**src/rtl/bitnet_weight_encoder.sv**
```systemverilog
// Streaming FP4 E3M0 weight encoder: quantises signed weights to {sign, exp} nibbles and packs LANES per word.
// Optional statistics counters are enabled by defining BITNET_ENC_STATS_EN.

// Combinational magnitude -> log2 nibble encoder with round-half-up on the exponent.
module bitnet_enc_nib #(
  parameter int IN_W = 16
) (
  input  logic [IN_W-1:0] w,
  output logic [3:0]      nib,
  output logic            sat,
  output logic            zero,
  output logic            one
);
  localparam int PW = $clog2(IN_W);
  localparam logic [PW:0] E_MAX = 7;

  logic            s;
  logic [IN_W-1:0] m;
  logic [PW-1:0]   p;
  logic            half;
  logic [PW:0]     e;

  always_comb begin
    s    = w[IN_W-1];
    // most negative input wraps to 2^(IN_W-1), which is the correct unsigned magnitude
    m    = s ? ('0 - w) : w;
    p    = '0;
    for (int i = 0; i < IN_W; i++)
      if (m[i]) p = PW'(i);
    half = (p != '0) ? m[p - PW'(1)] : 1'b0;
    e    = {1'b0, p} + {{PW{1'b0}}, half};
    zero = (m == '0);
    sat  = !zero && (e > E_MAX);
    // +1 has no E3M0 code distinct from zero, so it collapses to zero
    one  = !s && (m == IN_W'(1));
    nib  = (zero || one) ? 4'b0000 : {s, sat ? 3'd7 : e[2:0]};
  end
endmodule

// One packing lane: holds its nibble until the word is handed to the output register.
module bitnet_enc_lane (
  input  logic       clk,
  input  logic       reset_n,
  input  logic       wr,
  input  logic       clr,
  input  logic [3:0] nib,
  output logic [3:0] q
);
  always_ff @(posedge clk or negedge reset_n)
    if (!reset_n)  q <= 4'b0000;
    else if (clr)  q <= 4'b0000;
    else if (wr)   q <= nib;
endmodule

module bitnet_weight_encoder #(
  parameter  int IN_W  = 16,
  parameter  int LANES = 8,
  localparam int OUT_W = 4*LANES,
  localparam int CNT_W = $clog2(LANES+1)
) (
  input  logic             clk,
  input  logic             reset_n,
  input  logic             in_valid,
  output logic             in_ready,
  input  logic [IN_W-1:0]  in_data,
  input  logic             in_last,
  output logic             out_valid,
  input  logic             out_ready,
  output logic [OUT_W-1:0] out_data,
  output logic [CNT_W-1:0] out_count,
  output logic             out_last
`ifdef BITNET_ENC_STATS_EN
  ,
  input  logic             stats_clr,
  output logic [15:0]      sat_cnt,
  output logic [15:0]      zero_cnt,
  output logic [15:0]      one_cnt
`endif
);
  localparam int IDX_W = (LANES > 1) ? $clog2(LANES) : 1;

  typedef struct packed {
    logic [OUT_W-1:0] data;
    logic [CNT_W-1:0] count;
    logic             last;
  } word_t;

  logic                  accept;
  logic                  complete;
  logic [IDX_W-1:0]      idx;
  logic [3:0]            nib;
  logic                  enc_sat;
  logic                  enc_zero;
  logic                  enc_one;
  logic [LANES-1:0][3:0] lane_q;
  logic [LANES-1:0][3:0] word;
  word_t                 out_q;
  logic                  out_v;

  assign in_ready  = !out_v || out_ready;
  assign accept    = in_valid && in_ready;
  assign complete  = accept && (in_last || (idx == IDX_W'(LANES-1)));

  assign out_valid = out_v;
  assign out_data  = out_q.data;
  assign out_count = out_q.count;
  assign out_last  = out_q.last;

  bitnet_enc_nib #(.IN_W(IN_W)) u_enc (
    .w    (in_data),
    .nib  (nib),
    .sat  (enc_sat),
    .zero (enc_zero),
    .one  (enc_one)
  );

  // The completing weight bypasses its lane register straight into the output word.
  for (genvar k = 0; k < LANES; k++) begin : g_lane
    logic sel;
    assign sel = accept && (idx == IDX_W'(k));
    bitnet_enc_lane u_lane (
      .clk     (clk),
      .reset_n (reset_n),
      .wr      (sel),
      .clr     (complete),
      .nib     (nib),
      .q       (lane_q[k])
    );
    assign word[k] = sel ? nib : lane_q[k];
  end

  always_ff @(posedge clk or negedge reset_n)
    if (!reset_n)      idx <= '0;
    else if (complete) idx <= '0;
    else if (accept)   idx <= idx + IDX_W'(1);

  // complete implies in_ready, so a pending word is never overwritten
  always_ff @(posedge clk or negedge reset_n)
    if (!reset_n) begin
      out_v <= 1'b0;
      out_q <= '0;
    end else if (complete) begin
      out_v       <= 1'b1;
      out_q.data  <= word;
      out_q.count <= CNT_W'(idx) + CNT_W'(1);
      out_q.last  <= in_last;
    end else if (out_ready) begin
      out_v <= 1'b0;
    end

`ifdef BITNET_ENC_STATS_EN
  always_ff @(posedge clk or negedge reset_n)
    if (!reset_n) begin
      sat_cnt  <= '0;
      zero_cnt <= '0;
      one_cnt  <= '0;
    end else if (stats_clr) begin
      sat_cnt  <= '0;
      zero_cnt <= '0;
      one_cnt  <= '0;
    end else if (accept) begin
      if (enc_sat  && (sat_cnt  != 16'hFFFF)) sat_cnt  <= sat_cnt  + 16'd1;
      if (enc_zero && (zero_cnt != 16'hFFFF)) zero_cnt <= zero_cnt + 16'd1;
      if (enc_one  && (one_cnt  != 16'hFFFF)) one_cnt  <= one_cnt  + 16'd1;
    end
`else
  logic unused_flags;
  assign unused_flags = ^{enc_sat, enc_zero, enc_one};
`endif

endmodule

```
**config.mk**
```make
export PLATFORM = ihp-sg13g2
export DESIGN_NAME = bitnet_weight_encoder
export DESIGN_NICKNAME = d
export VERILOG_FILES = /design/src/rtl/bitnet_weight_encoder.sv
export SDC_FILE = /design/constraint.sdc
export NUM_CORES = 1
export LEC_CHECK = 0
export BUFFER_PORTS_ARGS = -buffer_cell sg13g2_buf_2
export CAP_MARGIN = 10
export CORE_ASPECT_RATIO = 0.9
export CORE_MARGIN = 18
export CORE_UTILIZATION = 30
export DETAILED_ROUTE_END_ITERATION = 8
export PLACE_DENSITY_LB_ADDON = 0.12
export RECOVER_POWER = 50
export SLEW_MARGIN = 20
export SYNTH_ARGS = -nofsm -noshare
export SYNTH_HDL_FRONTEND = slang
export SYNTH_SLANG_ARGS = --single-unit
```
**constraint.sdc**
```tcl
create_clock -name clk -period 3.05 [get_ports clk]
set_clock_uncertainty 0.1 [all_clocks]
set_input_delay 0.305 -clock clk [delete_from_list [all_inputs] [get_ports clk]]
set_output_delay 0.305 -clock clk [all_outputs]
set_load 0.005 [all_outputs]
```
## Yosys cells after proc, flatten, opt, wreduce, memory -nomap -nowiden

Index checks and enable logic that the tools add are counted.

- Flip-flop bits (word level): 73
- Input port bits: 21
- Output and inout bits: 39
- Logic and storage cells: 92

- $add $sub $neg: 5
- $lt $le $gt $ge: 2
- Equal/unequal tests: 8
- Mux-type cells: 41
- Reductions and logical operators: 23

Operators by type and width:

| operator | count |
|---|---|
| $mux 4 | 25 |
| $mux 3 | 7 |
| $eq 16x1->1 const B | 1 |
| $logic_not 16->1 | 1 |
| $mux 16 | 1 |
| $sub 1x16->16 const A | 1 |
| $eq 3x3->1 const B | 4 |
| $logic_and 1x1->1 | 12 |
| $eq 3x2->1 const B | 2 |
| $add 4x1->5 | 1 |
| $gt 5x3->1 const B | 1 |
| $lt 4x5->1 const B | 1 |
| $mux 1 | 5 |
| $add 3x1->4 const B | 1 |
| $bmux 1 s4 | 1 |
| $mux 2 | 2 |
| $reduce_bool 2->1 | 2 |
| $reduce_bool 4->1 | 1 |
| $sub 4x1->4 const B | 1 |
| $add 3x1->3 const B | 1 |
| $eq 3x1->1 const B | 1 |
| $logic_not 1->1 | 3 |
| $logic_not 3->1 | 1 |
| $logic_or 1x1->1 | 3 |

## Depth between registers and ports, before layout

Gate-level depths: netlist of the first run.

- Depth after elaboration: 28
- Depth in mapped cells: 17
- Depth with buffers taken out: 12

## By module

From an unflattened synthesis of the first run, not the netlist that was laid out.

- Cells, all modules: 516
- Area total of the unflattened synthesis: 8,672.5 µm²

By module, submodules not included:

| module | times used | cells each | area an instance (µm²) | seq. area each (µm²) |
|---|---|---|---|---|
| bitnet_weight_encoder | 1 | 161 | 3,821.1 | 2,008.5 |
| bitnet_enc_nib | 1 | 227 | 2,470.9 | 0.0 |
| bitnet_enc_lane | 8 | 16 | 297.6 | 196.0 |

## Worst setup path before layout of the first run

OpenSTA, ideal clock, no wires.

- Path kind: input to register
- Start: input port in_data[3]
- End: register out_q (netlist bit out_data[5])
- Setup time: 0.123 ns
- Arrival time: 2.366 ns
- Required time: 2.827 ns
- Slack: 0.462 ns
- Cell stages on the path: 16
- Buffers on the path: 4
- Path through: buf_2 > nor4_1 > buf_1 > nand4_1 > a221oi_1 > and3_1 > a221oi_1 > nand3b_1 > buf_2 > a221oi_1 > nand4_1 > a22oi_1 > mux2_1 > buf_4 > nor2_2 > o21ai_1

- Word-level cells in the longest chain between the ends: 25
- Elaborated cells between the ends (all ways): 31
- Classes of those cells: add/sub: 3; order compare: 1; eq/ne: 1; mux: 20; reduce/logical: 6

Ends and longest elaborated chain:

| element | RTL line | RTL |
|---|---|---|
| from (decl) | 65 | `input logic [IN_W-1:0] in_data,` |
| $sub 1x16->16 | 26 | `m = s ? ('0 - w) : w;` |
| $mux 16 * | 26 |  |
| $mux 2 | 29 | `if (m[i]) p = PW'(i);` |
| $mux 3 (4 in a row) | 29 |  |
| $mux 4 (8 in a row) | 29 |  |
| $sub 4x1->4 | 30 | `half = (p != '0) ? m[p - PW'(1)] : 1'b0;` |
| $bmux 1 s4 | 30 |  |
| $mux 1 (not written as such) | 30 |  |
| $mux 1 | 30 |  |
| $add 4x1->5 | 31 | `e = {1'b0, p} + {{PW{1'b0}}, half};` |
| $gt 5x3->1 | 33 | `sat = !zero && (e > E_MAX);` |
| $logic_and 1x1->1 | 33 |  |
| $mux 3 | 36 | `nib = (zero \|\| one) ? 4'b0000 : {s, sat ? 3'd7 : e[2:0]};` |
| $mux 4 * | 36 |  |
| $mux 4 * | n/a |  |
| to (decl) | 97 | `word_t out_q;` |

Every way passes the cells marked *; elsewhere a longest branch is shown, timed or not. The select of a mux whose other input is x is not followed.
A chain may end at the register's enable or synchronous reset.

## Final worst setup path of the first run

- Start: input port in_data[0]
- End: register out_q (netlist bit out_data[24])

- Word-level cells in the longest chain between the ends: 27
- Elaborated cells between the ends (all ways): 33
- Classes of those cells: add/sub: 3; order compare: 1; eq/ne: 1; mux: 22; reduce/logical: 6

Ends and longest elaborated chain:

| element | RTL line | RTL |
|---|---|---|
| $sub 1x16->16 | 26 |  |
| $mux 16 * | 26 |  |
| $mux 1 | 29 |  |
| $mux 2 (2 in a row) | 29 |  |
| $mux 3 (4 in a row) | 29 |  |
| $mux 4 (8 in a row) | 29 |  |
| $sub 4x1->4 | 30 |  |
| $bmux 1 s4 | 30 |  |
| $mux 1 (not written as such) | 30 |  |
| $mux 1 | 30 |  |
| $add 4x1->5 | 31 |  |
| $gt 5x3->1 | 33 |  |
| $logic_and 1x1->1 | 33 |  |
| $mux 3 | 36 |  |
| $mux 4 * | 36 |  |
| $mux 4 * | 129 | `assign word[k] = sel ? nib : lane_q[k];` |

Marked as above.

==> impl_metrics.yaml, run 1 <==
finish:
  diodes: 0
  area_delta_synth_final_pct: 16.1
  final_nets: 663
  final.fill_count: 1770
  finish.utilization_pct: 35.2
  fin_area_um2: 9440
  layout-drive-gt1-share_pct: 9.12
sta:
  fmax_ghz: 0.378
  finalSetupViolCount: 0
  finalHoldViolations: 0
  period_needed_ns: 2.64
  min_period_over_period_pct: 86.7
  drv_fanout: 1
  finalSetupTns_ns: 0
  relSlewSlack_pct: 83.1
  rsz0062_at_grt: "no"
  drv_slew: 0
  setup_slack_ns: 0.407
  worst_pin_slew_ns: 0.423
cts:
  path_clk_slew_ns: 0.03
  cts_max_level: 4
  cts_buffers: 17
  insertion_delay_ns: 0.29
  post-cts-setup-buffer-count: 0
  cts.sinks: 73
  cts_tree: "done"
  root_buffer: "buf_8"
  clk_path_buf_depth: 2
hold_path:
  hp-class: "in2reg"
placement:
  portBuffers: 59
  hpwlAfterDp_um: 14000
  placed_cell_area_um2: 8720
  place_congestion: 0.510
  dp_slack_ns: 0.00186
worst_setup_path:
  cp_slowest_cell: "or4_1"
  cpLargestDelayFamily: "simple AND/OR/NAND/NOR gates"
  cp_cell_sequence: "buf_2 -> buf_1 -> or4_1 -> nor4_1 -> a21oi_1 -> a22oi_1 -> a221oi_1 -> nand3b_1 -> a221oi_1 -> nand4_1 -> a22oi_1 -> or3_1 -> nand3_1 -> a22oi_1"
  crit_path_start_kind: "primary input"
  cp_max_fo: 8
  critical_path_class: "in2reg"
  cp_common_cell: "a22oi_1"
  crit_arrival_ns: 2.70
  slowest_delay_ns: 0.28
  critPathRequiredTime_ns: 3.10
  endpoint_kind: "flop"
  crit_buf_inv: 2
detailed_routing:
  drt_iter0_drc: 234
  routed-wl-metal4_um: 300
  vias: 4138
  ant_nets: 0
  route.metal3.wl_um: 8490
  drt_pass1_iterations: 5
  routed_wl_um: 17900
  drc: 0
  wl_per_cell_um: 27.6
  avgViaCountPerCell: 6.40
  wl_metal2_um: 9080
floorplanning:
  core_um2: 26900
  ios: 60
  die_w_um: 210
  rows: 41
  dieArea_um2: 40300
  die-height_um: 192
  floorplan.initialDensity_pct: 30.3
  taps: 0
synthesis:
  synth.area.top_cells: "dfrbpq_1, o21ai_1, mux2_1, nand2_1, and2_1"
  yosysSeqAreaShare_pct: 44.0
  ys_seq_elements: 73
  muxShareOfSynthArea_pct: 6.02
  synth_commonest_cells: "dfrbpq_1, nand2_1, o21ai_1"
  yosysUniqueCellTypes: 34
  synth_ff_type: "dfrbpq_1"
  netlist_area_um2: 8130
  avgSynthCellArea_um2: 15.0
  synth-compound-area-share_pct: 15.2
  yosys.area.top_type_share_pct: 44.0
  syn_nets: 565
  synth_most_common_cell: "dfrbpq_1"
  synth_xor_area_share_pct: 1.78
  yosys_warnings: 1
  syn_inst: 544
  synth-simple-area-share_pct: 25.8
  yosys.area.top_type: "dfrbpq_1"
  synth_comb_area_leader: "simple AND/OR/NAND/NOR gates"
power_and_ir_drop:
  p_switching_mw: 0.593
  p_leak_nw: 1130
  internal_power_mw: 2.46
  clkPwrFrac_pct: 36.8
  p_per_area_nw_per_um2: 323
  irDropWorstVdd_mv: 6.68
  pwr-share-seq_pct: 50.7
  sw_frac_of_total_pct: 19.4
  pwr-share-comb_pct: 12.5
grt:
  metal2_usage_pct: 14.7
  grt_pass1_wl_um: 28500
  grtUsageTotal_pct: 6.09
  use_metal3_pct: 10.2
  grt_pass1_vias: 4272
  grt_max_degree: 17
  busiest_layer: "Metal2"
  grt_util_metal4_pct: 0
  grt-ovfl-total: 0
  antenna_found_initial: 0
status:
  status: "complete, but fails checks"
  violations: "fanout limit"
flow_run:
  drv_cap: 0
==> power by group through the flow <==
stage / Clock [mW] / Sequential (mW) / Combinational, mW
finish: 1.12 / 1.55 / 0.382
floorplan: 0 / 1.55 / 0.244
global route: 1.18 / 1.56 / 0.433
global placement: 0 / 1.56 / 0.410
CTS: 1.15 / 1.55 / 0.410
detailed placement: 0 / 1.56 / 0.407
==> worst paths after layout <==
kind                       cells past startpoint             startpoint                     to  slack, ns
setup reg to reg                              10              out_valid            out_data[4]       1.25
hold / removal                                 2                in_last                 idx[2]       0.12
hold reg to reg                                1  g_lane[7].u_lane.q[1]  g_lane[7].u_lane.q[1]       0.17
min in group asynchronous                      1                reset_n           out_count[2]       0.17
max in group asynchronous                      5                reset_n           out_data[21]       1.74
setup / recovery                              14             in_data[0]           out_data[24]       0.41
==> area by class of cell <==
class                           count  area (um2)  share of cell area [%]
Clock buffer                       17         749                    7.93
Timing Repair Buffer              125         958                    10.1
Sequential cell                    73        3580                    37.9
Inverter                           26         142                    1.50
Multi-Input combinational cell    399        3980                    42.2
Clock inverter                      7        38.1                   0.403
==> per-layer routing <==
metal / vias to the layer above / share of wire (%)
Metal2: 1931 / 51
Metal5: - / 0.039
Metal1: 2130 / -
Metal3: 75 / 47
Metal4: 2 / 1.7
==> placed cells by master, fill, tap and decap left out, drive strengths merged, types with 18 or more instances in the layout <==
cell	n
a22oi	18
nand2	69
mux2	27
inv	33
and2	33
buf	142
o21ai	62
a21oi	27
nor2	47
dfrbpq	73
==> kinds of logic after synthesis <==
kind of cell	Yosys count
AND/OR/NAND/NOR	238
AO/OA/AOI/OAI	124
flip-flops	73
buffers and inverters	72
multiplexers	27
XOR/XNOR	10
==> what timing repair did <==
action / 4_1_cts / 5_1_grt
hold buffers: 0 / 0
resized for setup: 0 / 1
endpoints found under the setup margin: 0 / 6
==> metrics by stage <==
stage,hold WS (ns),power (mW),cells
after global placement,0.164,1.97,623
after detailed placement,0.166,1.97,623
after global routing,0.115,3.17,647
final,0.119,3.05,647
after floorplan,0.154,1.79,544
after CTS,0.0991,3.11,647
==> flip-flops by register name, indices dropped and copies added, names as in the netlist <==
register	count
g_lane.u_lane.q	32
idx	3
out_count	4
out_data	32
out_last	1
out_valid	1
Note: power is estimated with default switching activity, not from simulation.
==> run 2, diff against run 1 <==
--- a/config.mk
+++ b/config.mk
@@ -13,7 +13,6 @@
 export DETAILED_ROUTE_END_ITERATION = 8
 export PLACE_DENSITY_LB_ADDON = 0.12
 export RECOVER_POWER = 50
-export SLEW_MARGIN = 20
 export SYNTH_ARGS = -nofsm -noshare
 export SYNTH_HDL_FRONTEND = slang
 export SYNTH_SLANG_ARGS = --single-unit
==> constraint.sdc (replaced) <==
create_clock -name clk -period 3 [get_ports clk]
set_clock_uncertainty 0.1 [all_clocks]
set_input_delay 0.3 -clock clk [delete_from_list [all_inputs] [get_ports clk]]
set_output_delay 0.3 -clock clk [all_outputs]
set_load 0.005 [all_outputs]
==> run 2 against run 1 <==
Against the previous run: the flow still finishes with violations (fanout limit); first-iteration DRC count fell by 11%; largest cell class unchanged; critical path depth rose by 1; via count is 3.0% lower; utilization fell by 0.13 points; register-to-register slack got worse by 0.21 ns; clock power hardly changed.
==> impl_metrics.yaml, run 2 (synthesis results as in run 1) <==
detailed_routing:
  drt_pass1_iterations: 4
  avgViaCountPerCell: 6.27
  vias: 4013
  drt_iter0_drc: 209
  routed_wl_um: 17900
  ant_nets: 0
  wl_per_cell_um: 27.9
  drc: 0
placement:
  place_inst: 615
  place_congestion: 0.518
  placed_cell_area_um2: 8670
  hpwlAfterDp_um: 14000
  dp_slack_ns: -0.0550
  portBuffers: 59
power_and_ir_drop:
  total_power_mw: 3.11
  p_per_area_nw_per_um2: 331
  p_leak_nw: 1130
  irDropWorstVdd_mv: 9.46
sta:
  rsz0062_at_grt: "no"
  finalSetupViolCount: 0
  worst_pin_slew_ns: 0.387
  whs_ns: 0.117
  drv_slew: 0
  finalHoldViolations: 0
  fmax_ghz: 0.372
  drv_fanout: 1
  min_period_over_period_pct: 89.7
  relSlewSlack_pct: 84.5
  period_needed_ns: 2.69
  finalSetupTns_ns: 0
  setup_slack_ns: 0.310
floorplanning:
  ios: 60
  floorplan.initialDensity_pct: 30.3
  die_w_um: 210
  core_um2: 26900
  rows: 41
  dieArea_um2: 40300
  taps: 0
  die-height_um: 192
worst_setup_path:
  r2r_cells: 10
  reg2reg_from: "out_valid"
  cp_max_fo: 8
  r2r_setup_slack_ns: 1.04
  critical_path_class: "in2reg"
  endpoint_kind: "flop"
  rr_endpoint: "out_data[8]"
  crit_arrival_ns: 2.75
  crit_path_start_kind: "primary input"
  crit_start: "in_data[3]"
  critPathRequiredTime_ns: 3.06
status:
  status: "complete, but fails checks"
  violations: "fanout limit"
grt:
  grt_pass1_vias: 4203
  grt_max_degree: 17
  metal2_usage_pct: 14.6
  grt_pass1_wl_um: 28100
  antenna_found_initial: 0
  grt-ovfl-total: 0
  busiest_layer: "Metal2"
  use_metal3_pct: 10.1
  grtUsageTotal_pct: 6.05
  grt_util_metal4_pct: 0.0337
hold_path:
  hold_depth: 2
  hp-class: "in2reg"
  hp-start: "in_last"
  whs_endpoint: "idx[2]"
finish:
  layout-drive-gt1-share_pct: 9.69
  finish.utilization_pct: 35.0
  layout.cells.non_filler: 640
  area_delta_synth_final_pct: 15.7
  final_cell_mix: "buf_1, dfrbpq_1, nand2_1"
  fin_area_um2: 9410
  diodes: 0
  final_common_cell: "buf_1"
  final_nets: 656
cts:
  clk_path_buf_depth: 2
  cts.sinks: 73
  cts_tree: "done"
  cts_max_level: 4
  cts_buffers: 17
  insertion_delay_ns: 0.29
  path_clk_slew_ns: 0.03
  root_buffer: "buf_8"
  ctsResizeCount: 0
flow_run:
  drv_cap: 0
==> run 2: cell type report <==
class,instances,area (um2)
multi-input combinational,399,3970
clock inverter,7,38.1
inverter,26,142
sequential,73,3580
timing repair buffer,118,934
clock buffer,17,749
fill,1798,17400
==> run 2: layer usage <==
layer   wire, um  vias to the layer above  part of all wire (%)
Metal5         0                        -                     0
Metal4       125                        0                  0.70
Metal3      8390                       29                    47
Metal2      9360                     1873                    52
Metal1         -                     2111                     -
==> run 2: worst max-delay path by stage <==
| stage | endpoint | cells after the start |
|---|---|---|
| after floorplan | out_data[5] | 16 |
| after global placement | out_data[25] | 15 |
| after detailed placement | out_data[16] | 14 |
| after CTS | out_data[16] | 14 |
| after global routing | out_data[4] | 15 |
| final | out_data[0] | 15 |
==> run 2: power by group <==
part	switching [mW]	internal, mW	total [mW]
logic	0.217	0.172	0.389
clock network	0.343	0.804	1.15
registers	0.0482	1.53	1.58
total	0.609	2.50	3.11
==> run 2: timing repair <==
item                                    4_1_cts  5_1_grt
endpoints found under the setup margin        0       23
endpoints found under the hold margin         0        0
setup buffers                                 0        1
hold buffers                                  0        0
==> run 2: worst max-delay path, stage by stage <==
cell and delay [ns]:
buf_2 0.09, nor4_1 0.19, buf_1 0.21, buf_1 0.15, nand3_1 0.21, nor4_1 0.20
nor4_1 0.11, a21oi_1 0.19, nand2_2 0.10, a221oi_1 0.15, nand4_1 0.19, a22oi_1 0.19
or3_1 0.23, nand3_1 0.15, a22oi_1 0.10
==> run 3, diff against run 2 <==
--- a/config.mk
+++ b/config.mk
@@ -10,6 +10,7 @@
 export CORE_ASPECT_RATIO = 0.9
 export CORE_MARGIN = 18
 export CORE_UTILIZATION = 30
+export CTS_CLUSTER_DIAMETER = 60
 export DETAILED_ROUTE_END_ITERATION = 8
 export PLACE_DENSITY_LB_ADDON = 0.12
 export RECOVER_POWER = 50
==> constraint.sdc (replaced) <==
create_clock -name clk -period 3 [get_ports clk]
set_clock_uncertainty 0.1 [all_clocks]
set_input_delay 0.15 -clock clk [delete_from_list [all_inputs] [get_ports clk]]
set_output_delay 0.15 -clock clk [all_outputs]
set_load 0.005 [all_outputs]
==> run 3 against run 2 <==
Against the previous run: the run still ends with fanout limit unresolved; design area about the same; non-clock buffer count did not move; utilization is essentially flat; worst hold slack got worse by 0.021 ns; maximum frequency increased by 2.7%; sequential power about the same; total power down 0.57%; first-iteration DRC count increased by 48%; combinational power fell by 1%.
==> impl_metrics.yaml, run 3 (synthesis results as in run 1) <==
power_and_ir_drop:
  pwr-share-seq_pct: 50.9
  total_power_mw: 3.10
  p_leak_nw: 1130
  pwr-share-comb_pct: 12.4
  p_switching_mw: 0.597
  clkPwrFrac_pct: 36.8
  sw_frac_of_total_pct: 19.3
  irDropWorstVdd_mv: 5.61
  internal_power_mw: 2.50
  p_per_area_nw_per_um2: 329
detailed_routing:
  vias: 4072
  route.metal3.wl_um: 8230
  ant_nets: 0
  wl_metal2_um: 8910
  routed_wl_um: 17700
  avgViaCountPerCell: 6.36
  wl_per_cell_um: 27.7
  drt_pass1_iterations: 4
  routed-wl-metal4_um: 609
  drt_iter0_drc: 310
  drc: 0
floorplanning:
  ios: 60
  die-height_um: 192
  taps: 0
  floorplan.initialDensity_pct: 30.3
  die_w_um: 210
  rows: 41
  core_um2: 26900
  dieArea_um2: 40300
cts:
  root_buffer: "buf_8"
  cts.sinks: 73
  ctsResizeCount: 0
  clk_path_buf_depth: 2
  cts_max_level: 4
  path_clk_slew_ns: 0.03
  cts_tree: "done"
  cts_buffers: 17
  insertion_delay_ns: 0.29
worst_setup_path:
  crit_arrival_ns: 2.68
  endpoint_kind: "flop"
  r2r_setup_slack_ns: 1.11
  crit_path_start_kind: "primary input"
  r2r_cells: 9
  critical_path_class: "in2reg"
  cp_max_fo: 8
  critPathRequiredTime_ns: 3.06
grt:
  antenna_found_initial: 0
  grtUsageTotal_pct: 5.99
  grt-ovfl-total: 0
  grt_pass1_wl_um: 27800
  grt_pass1_vias: 4159
  grt_max_degree: 17
finish:
  area_delta_synth_final_pct: 15.6
  final_common_cell: "buf_1"
  final_cell_mix: "buf_1, dfrbpq_1, nand2_1"
  layout-drive-gt1-share_pct: 8.28
  final_nets: 656
  fin_area_um2: 9400
  layout.cells.non_filler: 640
  diodes: 0
placement:
  place_congestion: 0.509
  portBuffers: 59
  place_inst: 613
  hpwlAfterDp_um: 14200
  placed_cell_area_um2: 8640
hold_path:
  hold_depth: 3
  hp-class: "in2reg"
sta:
  min_period_over_period_pct: 87.3
  drv_fanout: 1
  period_needed_ns: 2.62
  whs_ns: 0.0962
  drv_slew: 0
  rsz0062_at_grt: "no"
  fmax_ghz: 0.382
  finalSetupViolCount: 0
  finalHoldViolations: 0
  relSlewSlack_pct: 83.6
  finalSetupTns_ns: 0
  worst_pin_slew_ns: 0.412
status:
  status: "complete, but fails checks"
  violations: "fanout limit"
flow_run:
  drv_cap: 0
==> run 3: changes by cell type in the layout (fill, tap and decap cells not counted), sizes merged <==
cell / previous run / this run
buf: 135 / 132
dlygate4sd3: 0 / 3
==> run 3: final cells by class <==
class / instances / area, um2
Inverter: 26 / 142
Sequential cell: 73 / 3580
Fill cell: 1770 / 17500
Clock buffer: 17 / 749
Clock inverter: 7 / 38.1
Multi-Input combinational cell: 399 / 3970
Timing Repair Buffer: 118 / 925
==> run 3: layer usage <==
metal | GRT usage (%) | part of all wire (%) | vias up
Metal5 | 0 | 0 | -
Metal4 | 0.0675 | 3.4 | 0
Metal3 | 9.74 | 46 | 102
Metal2 | 14.8 | 50 | 1859
Metal1 | - | - | 2111
==> run 3: worst max-delay path, stage by stage <==
cell and delay, ns:
buf_2 0.10, nor4_1 0.35, buf_2 0.21, nand3_1 0.22, nand2_1 0.14, xnor2_1 0.15
a221oi_1 0.12, nand3b_1 0.12, buf_1 0.13, a22oi_1 0.09, a221oi_1 0.22, a22oi_1 0.17
mux2_1 0.19, buf_1 0.16, nor2_2 0.07, o21ai_1 0.09
==> run 3: timing repair <==
action	4_1_cts	5_1_grt
setup buffers	0	0
hold buffers	3	0
endpoints found under the hold margin	6	0
==> run 3: worst paths after layout <==
| kind | from | end |
|---|---|---|
| min in group asynchronous | reset_n | out_count[2] |
| worst max register to register | out_valid | out_data[8] |
| worst min-delay path | in_valid | out_count[1] |
| worst min register to register | g_lane[7].u_lane.q[2] | g_lane[7].u_lane.q[2] |
| max in group asynchronous | reset_n | g_lane[5].u_lane.q[0] |
| worst max-delay path | in_data[2] | out_data[5] |
==> run 3: power by group through the flow <==
stage | Clock (mW) | Sequential, mW | Combinational, mW
2_1_floorplan | 0 | 1.58 | 0.248
3_3_place_gp | 0 | 1.59 | 0.407
3_5_place_dp | 0 | 1.59 | 0.407
4_1_cts | 1.16 | 1.58 | 0.413
5_1_grt | 1.20 | 1.59 | 0.436
6_report | 1.14 | 1.57 | 0.384
==> run 3: through the flow <==
step,worst slack [ns],util (%)
finish,0.381,35.0
global route,0.154,35.0
CTS,0.412,35.3
detailed placement,0.102,32.2
global placement,0.157,32.2
floorplan,0.567,-
